===== src/rtl/alu_pkg.sv =====
// rtl/alu_pkg.sv - shared ALU widths, op codes and arbiter state type
//
// Purpose: constants shared by alu, rr_arbiter and alu_share_arbiter.
// Contents: ALU_W / ALU_OP_W widths, ALU op encodings, arbiter FSM states.
package alu_pkg;

  localparam int ALU_W    = 32;
  localparam int ALU_OP_W = 3;

  localparam logic [ALU_OP_W-1:0] ALU_ADD  = 3'b000;
  localparam logic [ALU_OP_W-1:0] ALU_SUB  = 3'b001;
  localparam logic [ALU_OP_W-1:0] ALU_LAND = 3'b010;
  localparam logic [ALU_OP_W-1:0] ALU_LOR  = 3'b011;
  localparam logic [ALU_OP_W-1:0] ALU_LNOR = 3'b100;
  localparam logic [ALU_OP_W-1:0] ALU_XOR  = 3'b101;
  localparam logic [ALU_OP_W-1:0] ALU_SLTU = 3'b110;

  typedef enum logic {
    ST_IDLE = 1'b0,
    ST_RESP = 1'b1
  } arb_state_e;

endpackage


===== src/rtl/alu.sv =====
// rtl/alu.sv - combinational 32-bit ALU
//
// Purpose: single-cycle ALU shared by several requesters.
// Ports:
//   a, b    in  ALU_W     operands
//   op      in  ALU_OP_W  operation select (op 111 behaves as add)
//   result  out ALU_W     result, mod 2^ALU_W
//   zero    out 1         result == 0
module alu
  import alu_pkg::*;
(
  input  logic [ALU_W-1:0]    a,
  input  logic [ALU_W-1:0]    b,
  input  logic [ALU_OP_W-1:0] op,
  output logic [ALU_W-1:0]    result,
  output logic                zero
);

  logic a_nz;
  logic b_nz;

  assign a_nz = |a;
  assign b_nz = |b;

  always_comb begin
    result = '0;
    case (op)
      ALU_SUB:  result = a - b;
      // Logical ops yield a 0/1 result, not a bitwise one.
      ALU_LAND: result = {{(ALU_W-1){1'b0}}, a_nz & b_nz};
      ALU_LOR:  result = {{(ALU_W-1){1'b0}}, a_nz | b_nz};
      ALU_LNOR: result = {{(ALU_W-1){1'b0}}, ~(a_nz | b_nz)};
      ALU_XOR:  result = a ^ b;
      ALU_SLTU: result = {{(ALU_W-1){1'b0}}, a < b};
      default:  result = a + b;
    endcase
  end

  assign zero = (result == '0);

endmodule


===== src/rtl/rr_arbiter.sv =====
// rtl/rr_arbiter.sv - combinational round-robin arbiter
//
// Purpose: picks the first requester after last_grant (wrapping mod NUM_REQ).
// Ports:
//   req         in  NUM_REQ  request vector
//   last_grant  in  ID_W     most recently granted index
//   enable      in  1        when low, grant is forced to zero
//   grant       out NUM_REQ  one-hot grant (zero when none or disabled)
//   grant_id    out ID_W     index of the winner (valid when any req set)
module rr_arbiter #(
  parameter int NUM_REQ = 4,
  parameter int ID_W    = $clog2(NUM_REQ)
) (
  input  logic [NUM_REQ-1:0] req,
  input  logic [ID_W-1:0]    last_grant,
  input  logic               enable,
  output logic [NUM_REQ-1:0] grant,
  output logic [ID_W-1:0]    grant_id
);

  int              idx;
  logic [ID_W-1:0] idx_w;
  logic            found;

  // Search order last_grant+1 .. last_grant+NUM_REQ, so the previous winner
  // is checked last and cannot win twice while others are waiting.
  always_comb begin
    idx      = 0;
    idx_w    = '0;
    found    = 1'b0;
    grant_id = '0;
    for (int k = 1; k <= NUM_REQ; k++) begin
      idx = int'(last_grant) + k;
      if (idx >= NUM_REQ) begin
        idx = idx - NUM_REQ;
      end
      idx_w = ID_W'(idx);
      if (!found && req[idx_w]) begin
        found    = 1'b1;
        grant_id = idx_w;
      end
    end
  end

  always_comb begin
    grant = '0;
    if (found && enable) begin
      grant[grant_id] = 1'b1;
    end
  end

endmodule


===== src/rtl/alu_share_arbiter.sv =====
// rtl/alu_share_arbiter.sv - shares one ALU among NUM_REQ requesters
//
// Purpose: round-robin accepts one operand/op transaction per cycle, registers
// the ALU result/zero flag and returns it to the owning requester.
// Ports:
//   clk, rst    in   clock, asynchronous active-high reset
//   req_valid   in   NUM_REQ        per-requester transaction valid
//   req_ready   out  NUM_REQ        per-requester accept (one-hot or zero)
//   req_a/b     in   NUM_REQ*32     operands, requester i at [32i+31:32i]
//   req_op      in   NUM_REQ*3      op, requester i at [3i+2:3i]
//   rsp_valid   out  NUM_REQ        result pending for owner (one-hot or zero)
//   rsp_ready   in   NUM_REQ        requester takes result (owner bit only)
//   rsp_result  out  32             registered ALU result
//   rsp_zero    out  1              registered ALU zero flag
//   owner_id    out  ID_W           owner of the pending response
//   busy        out  1              response pending
//   ops_done    out  CNT_W          completed response handshakes, wraps
module alu_share_arbiter
  import alu_pkg::*;
#(
  parameter int NUM_REQ = 4,
  parameter int ID_W    = $clog2(NUM_REQ),
  parameter int CNT_W   = 16
) (
  input  logic                        clk,
  input  logic                        rst,
  input  logic [NUM_REQ-1:0]          req_valid,
  output logic [NUM_REQ-1:0]          req_ready,
  input  logic [NUM_REQ*ALU_W-1:0]    req_a,
  input  logic [NUM_REQ*ALU_W-1:0]    req_b,
  input  logic [NUM_REQ*ALU_OP_W-1:0] req_op,
  output logic [NUM_REQ-1:0]          rsp_valid,
  input  logic [NUM_REQ-1:0]          rsp_ready,
  output logic [ALU_W-1:0]            rsp_result,
  output logic                        rsp_zero,
  output logic [ID_W-1:0]             owner_id,
  output logic                        busy,
  output logic [CNT_W-1:0]            ops_done
);

  arb_state_e          state;
  logic [ID_W-1:0]     last_grant;
  logic [NUM_REQ-1:0]  grant;
  logic [ID_W-1:0]     grant_id;
  logic                rsp_hs;
  logic                accept_ok;
  logic                accept;
  logic [ALU_W-1:0]    a_sel;
  logic [ALU_W-1:0]    b_sel;
  logic [ALU_OP_W-1:0] op_sel;
  logic [ALU_W-1:0]    alu_result;
  logic                alu_zero;

  // Taking the response frees the result register in the same cycle, which
  // is what allows one accept per cycle back-to-back.
  assign rsp_hs    = (state == ST_RESP) && rsp_ready[owner_id];
  assign accept_ok = (state == ST_IDLE) || rsp_hs;

  rr_arbiter #(
    .NUM_REQ (NUM_REQ),
    .ID_W    (ID_W)
  ) u_rr_arbiter (
    .req        (req_valid),
    .last_grant (last_grant),
    .enable     (accept_ok),
    .grant      (grant),
    .grant_id   (grant_id)
  );

  assign req_ready = grant;
  assign accept    = |grant;

  always_comb begin
    a_sel  = req_a[grant_id*ALU_W +: ALU_W];
    b_sel  = req_b[grant_id*ALU_W +: ALU_W];
    op_sel = req_op[grant_id*ALU_OP_W +: ALU_OP_W];
  end

  alu u_alu (
    .a      (a_sel),
    .b      (b_sel),
    .op     (op_sel),
    .result (alu_result),
    .zero   (alu_zero)
  );

  always_ff @(posedge clk or posedge rst) begin
    if (rst) begin
      state      <= ST_IDLE;
      rsp_valid  <= '0;
      rsp_result <= '0;
      rsp_zero   <= 1'b0;
      owner_id   <= '0;
      busy       <= 1'b0;
      ops_done   <= '0;
      last_grant <= ID_W'(NUM_REQ - 1);
    end else begin
      if (rsp_hs) begin
        ops_done <= ops_done + CNT_W'(1);
      end
      if (accept) begin
        state      <= ST_RESP;
        busy       <= 1'b1;
        rsp_valid  <= grant;
        rsp_result <= alu_result;
        rsp_zero   <= alu_zero;
        owner_id   <= grant_id;
        last_grant <= grant_id;
      end else if (rsp_hs) begin
        state     <= ST_IDLE;
        busy      <= 1'b0;
        rsp_valid <= '0;
      end
    end
  end

endmodule


===== config.mk =====
export PLATFORM = ihp-sg13g2
export DESIGN_NAME = alu_share_arbiter
export DESIGN_NICKNAME = d
export VERILOG_FILES = /design/src/rtl/alu_pkg.sv /design/src/rtl/alu.sv /design/src/rtl/rr_arbiter.sv /design/src/rtl/alu_share_arbiter.sv
export SDC_FILE = /design/constraint.sdc
export NUM_CORES = 1
export LEC_CHECK = 0
export BUFFER_PORTS_ARGS = -buffer_cell sg13g2_buf_4
export CAP_MARGIN = 20
export CORE_MARGIN = 25
export CORE_UTILIZATION = 59
export DETAILED_ROUTE_END_ITERATION = 8
export GPL_TIMING_DRIVEN = 0
export HOLD_SLACK_MARGIN = 0.12
export PLACE_DENSITY_LB_ADDON = 0.1
export RECOVER_POWER = 25
export SYNTH_ARGS = -nofsm -noshare
export SYNTH_HDL_FRONTEND = slang
export SYNTH_HIERARCHICAL = 1
export SYNTH_SLANG_ARGS = --single-unit

===== constraint.sdc =====
create_clock -name clk -period 8 [get_ports clk]
set_input_delay 0 -clock clk [delete_from_list [all_inputs] [get_ports clk]]
set_output_delay 0 -clock clk [all_outputs]
set_load 0.1 [all_outputs]

==> results of run 1 <==
## worst paths after layout
path / start / to / slack, ps / depth (start not counted)
min in group asynchronous: rst / rsp_zero / 660 / 4
hold / removal: req_valid[2] / rsp_valid[1] / 150 / 4
hold reg to reg: ops_done[15] / ops_done[15] / 290 / 1
setup reg to reg: last_grant[1] / rsp_zero / 2810 / 30
setup / recovery: last_grant[1] / rsp_zero / 2810 / 30
max in group asynchronous: rst / ops_done[3] / 6460 / 7
## kinds of logic (layout without fill, tap and decap cells)
group / count (synthesis) / in the layout / share of synthesized area
AOI/OAI and AO/OA: 282 / 282 / 0.177
xor gates and xnor gates: 61 / 61 / 0.0540
buffers and inverters: 184 / 625 / 0.0875
DFF: 58 / 58 / 0.173
muxes: 113 / 113 / 0.208
and+or+nand+nor: 549 / 549 / 0.300
## layer usage
layer,track usage,up-vias,share of wire
Metal3,0.246,1033,0.42
Metal4,0.0209,50,0.11
Metal1,-,5479,-
Metal2,0.420,5387,0.47
Metal5,0.0000732,-,0.0053
## layout make-up
| class | count | area [um^2] |
|---|---|---|
| buffer | 125 | 1110 |
| clock buffer | 17 | 749 |
| clock inverter | 6 | 32.7 |
| fill | 1076 | 4630 |
| inverter | 59 | 321 |
| multi-input combinational | 1005 | 12100 |
| sequential | 58 | 2840 |
| timing repair buffer | 418 | 5180 |
## stage by stage
step           hold slack [ps]   util  setup WS, ps
2_1_floorplan              263      -          4330
3_5_place_dp               288  0.810          3000
6_report                   153  0.828          2810
4_1_cts                    137  0.840          2930
5_1_grt                    164  0.828          2580
3_3_place_gp               272  0.789          3600
## flip-flops by register name (all words and copies together), names as in the netlist
signal / count
ops_done: 16
rsp_valid: 4
rsp_result: 32
state: 1
rsp_zero: 1
owner_id: 2
last_grant: 2
## synth_stat cells (32+ instances only)
cell and count:
a21o_1 32, a21oi_1 76, a221oi_1 32, and2_1 33, buf_1 85, dfrbpq_1 58
inv_1 59, mux2_1 43, mux4_1 68, nand2_1 134, nand2b_1 33, nand3_1 63
nor2_1 92, nor3_1 36, o21ai_1 111, xnor2_1 37
## report_power, final
| group | total, mW | internal (mW) | switching [mW] |
|---|---|---|---|
| sequential | 0.602 | 0.557 | 0.0447 |
| combinational | 3.59 | 1.42 | 2.17 |
| clock | 0.423 | 0.301 | 0.122 |
| total | 4.61 | 2.28 | 2.34 |
## worst max-delay path: cells and delay by family, from the launching register on
kind                   cells  cell delay, ps
buffers and inverters      9            1490
AND/OR/NAND/NOR            9            1490
AO/OA/AOI/OAI              9            1250
multiplexers               3             660
flip-flops                 1             190
## cell usage in the layout, fill, tap and decap left out, types with 33 or more instances in the layout
cell type and count:
inv_1 65, and2_1 33, mux2_1 43, nand3_1 63
mux4_1 68, nand2_1 134, nor2_1 92, nor3_1 36
nand2b_1 33, buf_4 300, buf_1 207, dfrbpq_1 58
xnor2_1 37, o21ai_1 111, a21oi_1 76
## timing repair
item / CTS / global route
hold endpoints to repair: 2 / 0
endpoints found under the setup margin: 0 / 0
resized for setup: 0 / 0
hold buffers: 1 / 0
==> qor.txt, run 1 <==
status: complete, but fails checks
violated checks: fanout limit
DR WL Metal4: 6950 um
post-CTS setup buffer count: 0
top post-synthesis cells by area: dfrbpq_1, mux4_1, o21ai_1
Power Density: 206 mW/mm^2
GP Congestion: 0.699
Slowest Stage Delay on Critical Path: 390 ps
Req. time, crit path: 8170 ps
Crit-path slowest cell: buf_1
Initial Util: 0.607
I/O Buffers: 337
Die Footprint: 0.0470 mm^2
Post-Syn Instances: 1,247
pins over their fanout limit: 1
wire length on Metal2: 28,300 um
global-route wire length before repair: 88,500 um
CP Launch Type: flip-flop
vias: 11,900
crit end category: flip-flop
global route total overflow: 0
CTS Buf Count: 17
initial drt markers: 1,283
Routed WL: 60,800 um
worst hold path type: primary input to flip-flop
Synth cell types: 38
Avg Cell Area, Syn: 13.1 um^2
f_max: 0.193 GHz
Total GRT Usage: 0.166
actual slew at the worst max-slew pin: 463 ps
Max VDD drop: 4.87 mV
via/cell ratio: 7.08
CTS tree: built
Die Y: 217 um
Non-Filler Instances: 1,688
Seq cells post-synth: 58
Metal3 routed WL: 25,200 um
fin nets: 1,962
setup TNS: 0 ps
CTS H-tree depth: 4
Min Clock Period, post-route: 5190 ps
vias in the first global route: 11,300
Core ar.: 0.0270 mm^2
dpl cells: 1,664
fin crit share: 0.648
Row Count: 43
clk_skew: 10.1 ps
Leak: 490 nW
largest net degree at the start of global routing: 17
most used cell, CP: o21ai_1
wire per inst: 36.0 um
Arr. time, crit path: 5350 ps
root buf cell: buf_8
Die W: 217 um
remaining antenna violation count: 0
mapped cell area: 0.0164 mm^2
# diodes: 0
boundary pin count: 338
detailed-route DRC error count: 0
CP Class: flip-flop to flip-flop
register area share after synthesis: 0.173
Slew Viols, Final: 0
tap cells: 0
Power, Total: 4.61 mW
Synth Net Count: 1,525
RSZ-0062 raised after global routing: false
final setup violating endpoints: 0
DP Wirelength: 50,200 um
DRT Pass-1 Iters: 5
clk sinks: 58
worst-path maximum fanout: 8
Max Buffers Root-to-Sink: 2
Syn. warnings: 5
worst-skew pair later-pin latency: 300 ps
initial antenna violation count: 0
maxcap violations: 0
relative slew slack: 0.815
Post-synth top flop: dfrbpq_1
area leader, netlist: dfrbpq_1
proportion of layout cells with a drive suffix above 1: 0.214
Cell Area, Placed: 0.0219 mm^2
Worst-path clk slew: 30 ps
Hold Vio Cnt, Final: 0
Yosys top cell area share: 0.173
Final Cell Area: 0.0224 mm^2
area growth from synthesis to layout: 36.4%
(Power assumes the default switching activity.)
==> run 2: changes to the inputs <==
--- a/config.mk
+++ b/config.mk
@@ -5,10 +5,11 @@
 export SDC_FILE = /design/constraint.sdc
 export NUM_CORES = 1
 export LEC_CHECK = 0
+export ABC_AREA = 1
 export BUFFER_PORTS_ARGS = -buffer_cell sg13g2_buf_4
 export CAP_MARGIN = 20
 export CORE_MARGIN = 25
-export CORE_UTILIZATION = 59
+export CORE_UTILIZATION = 48
 export DETAILED_ROUTE_END_ITERATION = 8
 export GPL_TIMING_DRIVEN = 0
 export HOLD_SLACK_MARGIN = 0.12
==> constraint.sdc (replaced) <==
create_clock -name clk -period 4.3 [get_ports clk]
set_input_delay 0 -clock clk [delete_from_list [all_inputs] [get_ports clk]]
set_output_delay 0 -clock clk [all_outputs]
set_load 0.1 [all_outputs]
==> qor.txt, run 2 <==
# diodes: 0 (unchanged)
most common library cell in the layout ignoring fill and taps: buf_4
Multi-input gate area: 0.00986 mm^2 (-19%)
top post-synthesis cells by area: dfrbpq_1, nand2_1, a21oi_1
area growth from synthesis to layout: 64.5%
Max Buffers Root-to-Sink: 2 (unchanged)
Core ar.: 0.0280 mm^2 (+3.8%)
wire per inst: 33.7 um (-6.4%)
area leader, netlist: dfrbpq_1
maxcap violations: 0 (unchanged)
DR WL Metal4: 9720 um (+40%)
via/cell ratio: 6.57 (-7.2%)
Min Clock Period, post-route: 4790 ps (-400 ps)
CP Class: flip-flop to flip-flop
mapped cell area: 0.0137 mm^2 (-16%)
Req. time, crit path: 4470 ps (-3700 ps)
commonest cells after routing, fill and taps aside: buf_4, buf_1, nand2_1
r2r startpoint: last_grant[1]
Synth cell types: 34 (-11%)
Seq cells post-synth: 58 (unchanged)
vias: 12,700 (+6.5%)
register area: 0.00284 mm^2 (about the same)
worst hold path type: primary input to flip-flop
initial antenna violation count: 0 (unchanged)
post-synthesis mux area share: 0.0437 (-0.164)
boundary pin count: 338 (unchanged)
most common cell in the netlist: nand2_1
Routed WL: 65,200 um (+7.4%)
Worst setup startpoint: last_grant[1]
Post-synth top flop: dfrbpq_1
f_max: 0.209 GHz (+8.4%)
root buf cell: buf_8
pins over their fanout limit: 1 (unchanged)
detailed-route DRC error count: 0 (unchanged)
CP Launch Type: flip-flop
Total GRT Usage: 0.167 (+0.000892)
most used cell, CP: buf_1
worst-skew pair later-pin latency: 300 ps (about the same)
RSZ-0062 raised after global routing: true
global-route wire length before repair: 88,400 um (about the same)
Hold Slack: 207 ps (+53.6 ps)
status: complete, but fails checks
Syn. warnings: 5 (unchanged)
GR peak layer: Metal2
Metal3 routed WL: 26,300 um (+4.4%)
grt Metal4 use: 0.0343 (+0.0134)
routing usage on Metal2: 0.406 (-0.0138)
FF-to-FF setup slack: -490 ps (-3300 ps)
Reg-to-Reg End: rsp_zero
CTS Buf Count: 17 (unchanged)
vias in the first global route: 11,400 (+1.4%)
CTS H-tree depth: 4 (unchanged)
Hold Vio Cnt, Final: 0 (unchanged)
actual slew at the worst max-slew pin: 447 ps (-16.4 ps)
Synth Net Count: 1,570 (+3.0%)
proportion of layout cells with a drive suffix above 1: 0.307 (+0.0927)
Yosys top cell area share: 0.207 (+0.0339)
Die W: 219 um (+1.1%)
Worst Setup EP: rsp_zero
Die Footprint: 0.0480 mm^2 (+2.2%)
tap cells: 0 (unchanged)
clk_skew: 7.23 ps (-2.88 ps)
final setup violating endpoints: 11 (+11)
I/O Buffers: 337 (unchanged)
Initial Util: 0.489 (-0.118)
Die Y: 219 um (+1.1%)
fin util: 0.805 (-0.0232)
final worst slack: -487 ps (-3300 ps)
largest family of logic cells by synthesized area: simple AND/OR/NAND/NOR gates
DRT Pass-1 Iters: 5 (unchanged)
Avg Cell Area, Syn: 10.6 um^2 (-19%)
fin nets: 2,211 (+13%)
simple-gate share of the synthesized area: 0.401 (+0.101)
relative slew slack: 0.822 (+0.00654)
Slew Viols, Final: 0 (unchanged)
XOR/XNOR share of the synthesized area: 0.0254 (-0.0286)
WP buf/inv: 17 (+8)
crit end category: flip-flop
FF-to-FF path depth: 50 (+67%)
top post-synthesis cells by count: nand2_1, a21oi_1, nor2_1
global route total overflow: 0 (unchanged)
Compound-Gate Fraction of Synth Area: 0.226 (+0.0487)
clk sinks: 58 (unchanged)
Arr. time, crit path: 4960 ps (-390 ps)
max FFs per register: 32 (unchanged)
initial drt markers: 1,429 (+11%)
wire length on Metal2: 28,600 um (+1.2%)
largest reg by FF count: rsp_result
Slowest Stage Delay on Critical Path: 210 ps (-180 ps)
Row Count: 44 (+2.3%)
GP Congestion: 0.656 (-6.2%)
biggest regs: rsp_result: 32 flops, ops_done: 16 flops, rsp_valid: 4 flops
DP Wirelength: 48,700 um (-2.9%)
fillers: 1,144 (+6.3%)
Post-Syn Instances: 1,292 (+3.6%)
Worst-path clk slew: 30 ps (about the same)
register area share after synthesis: 0.207 (+0.0339)
GRT Metal3 Usage: 0.247 (+0.00176)
fin crit share: 1.11 (+0.465)
Critical Path Stages: 50 (+67%)
Crit-path slowest cell: xnor2_1
remaining antenna violation count: 0 (unchanged)
worst-path maximum fanout: 8 (unchanged)
CP top delay family: simple AND/OR/NAND/NOR gates
CTS tree: built
violated checks: fanout limit, setup timing
largest net degree at the start of global routing: 17 (unchanged)
==> run 2: cell types whose count changed after synthesis, moves of 28 or more <==
cell	change
a22oi_1	+48
o21ai_1	-59
a21o_1	-28
a21oi_1	+110
a221oi_1	-30
mux4_1	-68
buf_1	-42
nand2_2	+65
nand2_1	+137
inv_1	+70
and2_1	-31
nor2_1	+42
==> run 2: cell families (layout without fill, tap and decap cells) <==
logic type | after synthesis | in the layout
compound gates | 323 | 323
xor+xnor | 24 | 24
buf+inv | 196 | 841
flops | 58 | 58
mux | 33 | 33
simple gates | 658 | 658
==> run 2: final cells by class <==
cell class | instances | share of cell area
multi-input combinational | 1038 | 0.437
timing repair buffer | 624 | 0.331
sequential | 58 | 0.126
inverter | 136 | 0.0358
buffer | 58 | 0.0353
clock buffer | 17 | 0.0332
clock inverter | 6 | 0.00145
==> run 2: repair_timing <==
item	4_1_cts	5_1_grt
endpoints found under the setup margin	23	16
hold endpoints to repair	1	0
setup buffers	167	74
resized for setup	127	79
pin swaps	38	59
hold buffers	3	0
==> run 2: metal layers <==
layer,vias to the layer above,part of all wire
Metal5,-,0.0090
Metal4,66,0.15
Metal3,1137,0.40
Metal2,5864,0.44
Metal1,5660,-
==> run 2: tightest hold or removal path, delay by kind of cell <==
family                    cells  cell delay [ps]
buffers and inverters         1               60
xor gates and xnor gates      1               60
and+or+nand+nor               5              340
==> run 2: metrics by stage <==
step | cell area, um^2 | setup WS, ps | setup TNS, ps | cells
floorplan | 13700 | 150 | 0 | 1292
global placement | 18600 | -861 | -4670 | 1629
detailed placement | 19100 | -1540 | -18230 | 1698
CTS | 21800 | -340 | -1700 | 1891
global route | 22600 | -831 | -7020 | 1937
finish | 22600 | -487 | -3180 | 1937
==> run 2: worst min-delay path by stage <==
stage | startpoint | end | cells past startpoint
after detailed placement | ops_done[6] | ops_done[6] | 1
after global routing | rsp_ready[3] | ops_done[11] | 7
after CTS | rsp_ready[3] | ops_done[11] | 7
after floorplan | rsp_ready[0] | state | 5
final | rsp_ready[3] | ops_done[11] | 7
after global placement | ops_done[6] | ops_done[6] | 1
Power of run 2 is left out: the tool's default activity adds up to more than one toggle a clock period on the data nets, which glitch-free logic cannot reach.
==> run 3: changes to the inputs <==
--- a/config.mk
+++ b/config.mk
@@ -9,12 +9,13 @@
 export BUFFER_PORTS_ARGS = -buffer_cell sg13g2_buf_4
 export CAP_MARGIN = 20
 export CORE_MARGIN = 25
-export CORE_UTILIZATION = 48
+export CORE_UTILIZATION = 57
 export DETAILED_ROUTE_END_ITERATION = 8
 export GPL_TIMING_DRIVEN = 0
 export HOLD_SLACK_MARGIN = 0.12
 export PLACE_DENSITY_LB_ADDON = 0.1
 export RECOVER_POWER = 25
+export SKIP_CTS_REPAIR_TIMING = 1
 export SYNTH_ARGS = -nofsm -noshare
 export SYNTH_HDL_FRONTEND = slang
 export SYNTH_HIERARCHICAL = 1
==> constraint.sdc (replaced) <==
create_clock -name clk -period 6 [get_ports clk]
set_input_delay 0 -clock clk [delete_from_list [all_inputs] [get_ports clk]]
set_output_delay 0 -clock clk [all_outputs]
set_load 0.1 [all_outputs]
==> qor.txt, run 3 (synthesis gave the netlist of run 2 again) <==
worst hold path type: primary input to flip-flop
Die Footprint: 0.0421 mm^2 (-12%)
fin crit share: 0.937 (-0.176)
clk_skew: 8.81 ps (+1.57 ps)
Req. time, crit path: 6170 ps (+1700 ps)
biggest regs: rsp_result: 32 flops, ops_done: 16 flops, rsp_valid: 4 flops
Die Y: 205 um (-6.4%)
Cell Area, Placed: 0.0191 mm^2 (about the same)
crit end category: flip-flop
DR WL Metal4: 9280 um (-4.5%)
remaining antenna violation count: 0 (unchanged)
commonest cells after routing, fill and taps aside: buf_4, nand2_1, a21oi_1
worst-skew pair later-pin latency: 300 ps (about the same)
Max Buffers Root-to-Sink: 2 (unchanged)
final worst slack: 375 ps (+862 ps)
most common library cell in the layout ignoring fill and taps: buf_4
GP Congestion: 0.656 (about the same)
relative slew slack: 0.816 (-0.00564)
# diodes: 0 (unchanged)
Crit-path slowest cell: dfrbpq_1
Hold Slack: 149 ps (-57.0 ps)
pre-CTS setup slack: 180 ps (+1720 ps)
Row Count: 40 (-9.1%)
wire per inst: 34.5 um (+2.3%)
WP buf/inv: 12 (-5)
wire length on Metal2: 27,700 um (-3.0%)
via/cell ratio: 6.76 (+2.9%)
final setup violating endpoints: 0 (-11)
largest net degree at the start of global routing: 17 (unchanged)
CTS Buf Count: 17 (unchanged)
Hold Vio Cnt, Final: 0 (unchanged)
max FFs per register: 32 (unchanged)
area growth from synthesis to layout: 44.4%
initial drt markers: 1,431 (+0.14%)
fillers: 930 (-19%)
vias in the first global route: 10,600 (-6.9%)
min-delay src: rsp_ready[0]
pins over their fanout limit: 1 (unchanged)
detailed-route DRC error count: 0 (unchanged)
proportion of layout cells with a drive suffix above 1: 0.260 (-0.0474)
Worst-path clk slew: 30 ps (about the same)
Total GRT Usage: 0.184 (+0.0165)
CTS H-tree depth: 4 (unchanged)
violated checks: fanout limit
initial antenna violation count: 0 (unchanged)
f_max: 0.178 GHz (-15%)
r2r startpoint: last_grant[0]
global-route wire length before repair: 84,900 um (-4.0%)
CP Class: flip-flop to flip-flop
Slew Viols, Final: 0 (unchanged)
vias: 11,700 (-8.0%)
CP top delay family: simple AND/OR/NAND/NOR gates
DP Wirelength: 48,300 um (-0.88%)
status: complete, but fails checks
Routed WL: 59,700 um (-8.5%)
boundary pin count: 338 (unchanged)
Die W: 205 um (-6.4%)
DRT Pass-1 Iters: 5 (unchanged)
Arr. time, crit path: 5800 ps (+840 ps)
actual slew at the worst max-slew pin: 461 ps (+14.1 ps)
largest reg by FF count: rsp_result
Initial Util: 0.587 (+0.0974)
Final Cell Area: 0.0198 mm^2 (-12%)
CP Launch Type: flip-flop
maxcap violations: 0 (unchanged)
Min Clock Period, post-route: 5620 ps (+838 ps)
fin nets: 2,006 (-9.3%)
Metal3 routed WL: 22,100 um (-16%)
Worst setup startpoint: last_grant[0]
I/O Buffers: 337 (unchanged)
fin util: 0.847 (+0.0423)
clk sinks: 58 (unchanged)
most used cell, CP: nand2_2
root buf cell: buf_8
worst-path maximum fanout: 8 (unchanged)
tap cells: 0 (unchanged)
CTS tree: built
Slowest Stage Delay on Critical Path: 200 ps (about the same)
global route total overflow: 0 (unchanged)
Core ar.: 0.0234 mm^2 (-17%)
## run 3: changes by cell type in the layout (fill, tap and decap cells not counted), sizes merged
cell / before / now
buf: 695 / 492
dlygate4sd3: 3 / 1
## run 3: final timing paths
kind	end	slack (ps)	depth (start not counted)
setup / recovery	rsp_zero	380	68
hold / removal	state	150	6
setup reg to reg	rsp_zero	380	68
hold reg to reg	rsp_result[23]	320	1
max in group asynchronous	rsp_result[4]	4810	6
min in group asynchronous	ops_done[3]	650	4
## run 3: cell type report
type | instances | area (um^2) | area share
Sequential cell | 58 | 2840 | 0.143
Timing Repair Buffer | 417 | 5290 | 0.267
Inverter | 136 | 762 | 0.0385
Clock buffer | 17 | 749 | 0.0378
Multi-Input combinational cell | 1038 | 9560 | 0.483
Clock inverter | 6 | 32.7 | 0.00165
Buffer | 60 | 566 | 0.0286
## run 3: tightest hold or removal path, cell delays in order
cell and delay (ps):
buf_4 60, nand2_1 50, nand2_1 40, nand2_1 90
nand2_1 110, nand2_1 60
## run 3: layer usage
metal	vias up	track usage	share of wire
Metal4	46	0.0435	0.16
Metal2	5367	0.476	0.46
Metal5	-	0.00274	0.0089
Metal1	5227	-	-
Metal3	1074	0.244	0.37
## run 3: per-stage QoR
stage / cells / setup TNS, ps
floorplan: 1292 / 0
global placement: 1629 / 0
detailed placement: 1697 / 0
CTS: 1720 / -145
global route: 1732 / -57.2
finish: 1732 / 0
Power of run 3 is left out for the same reason.
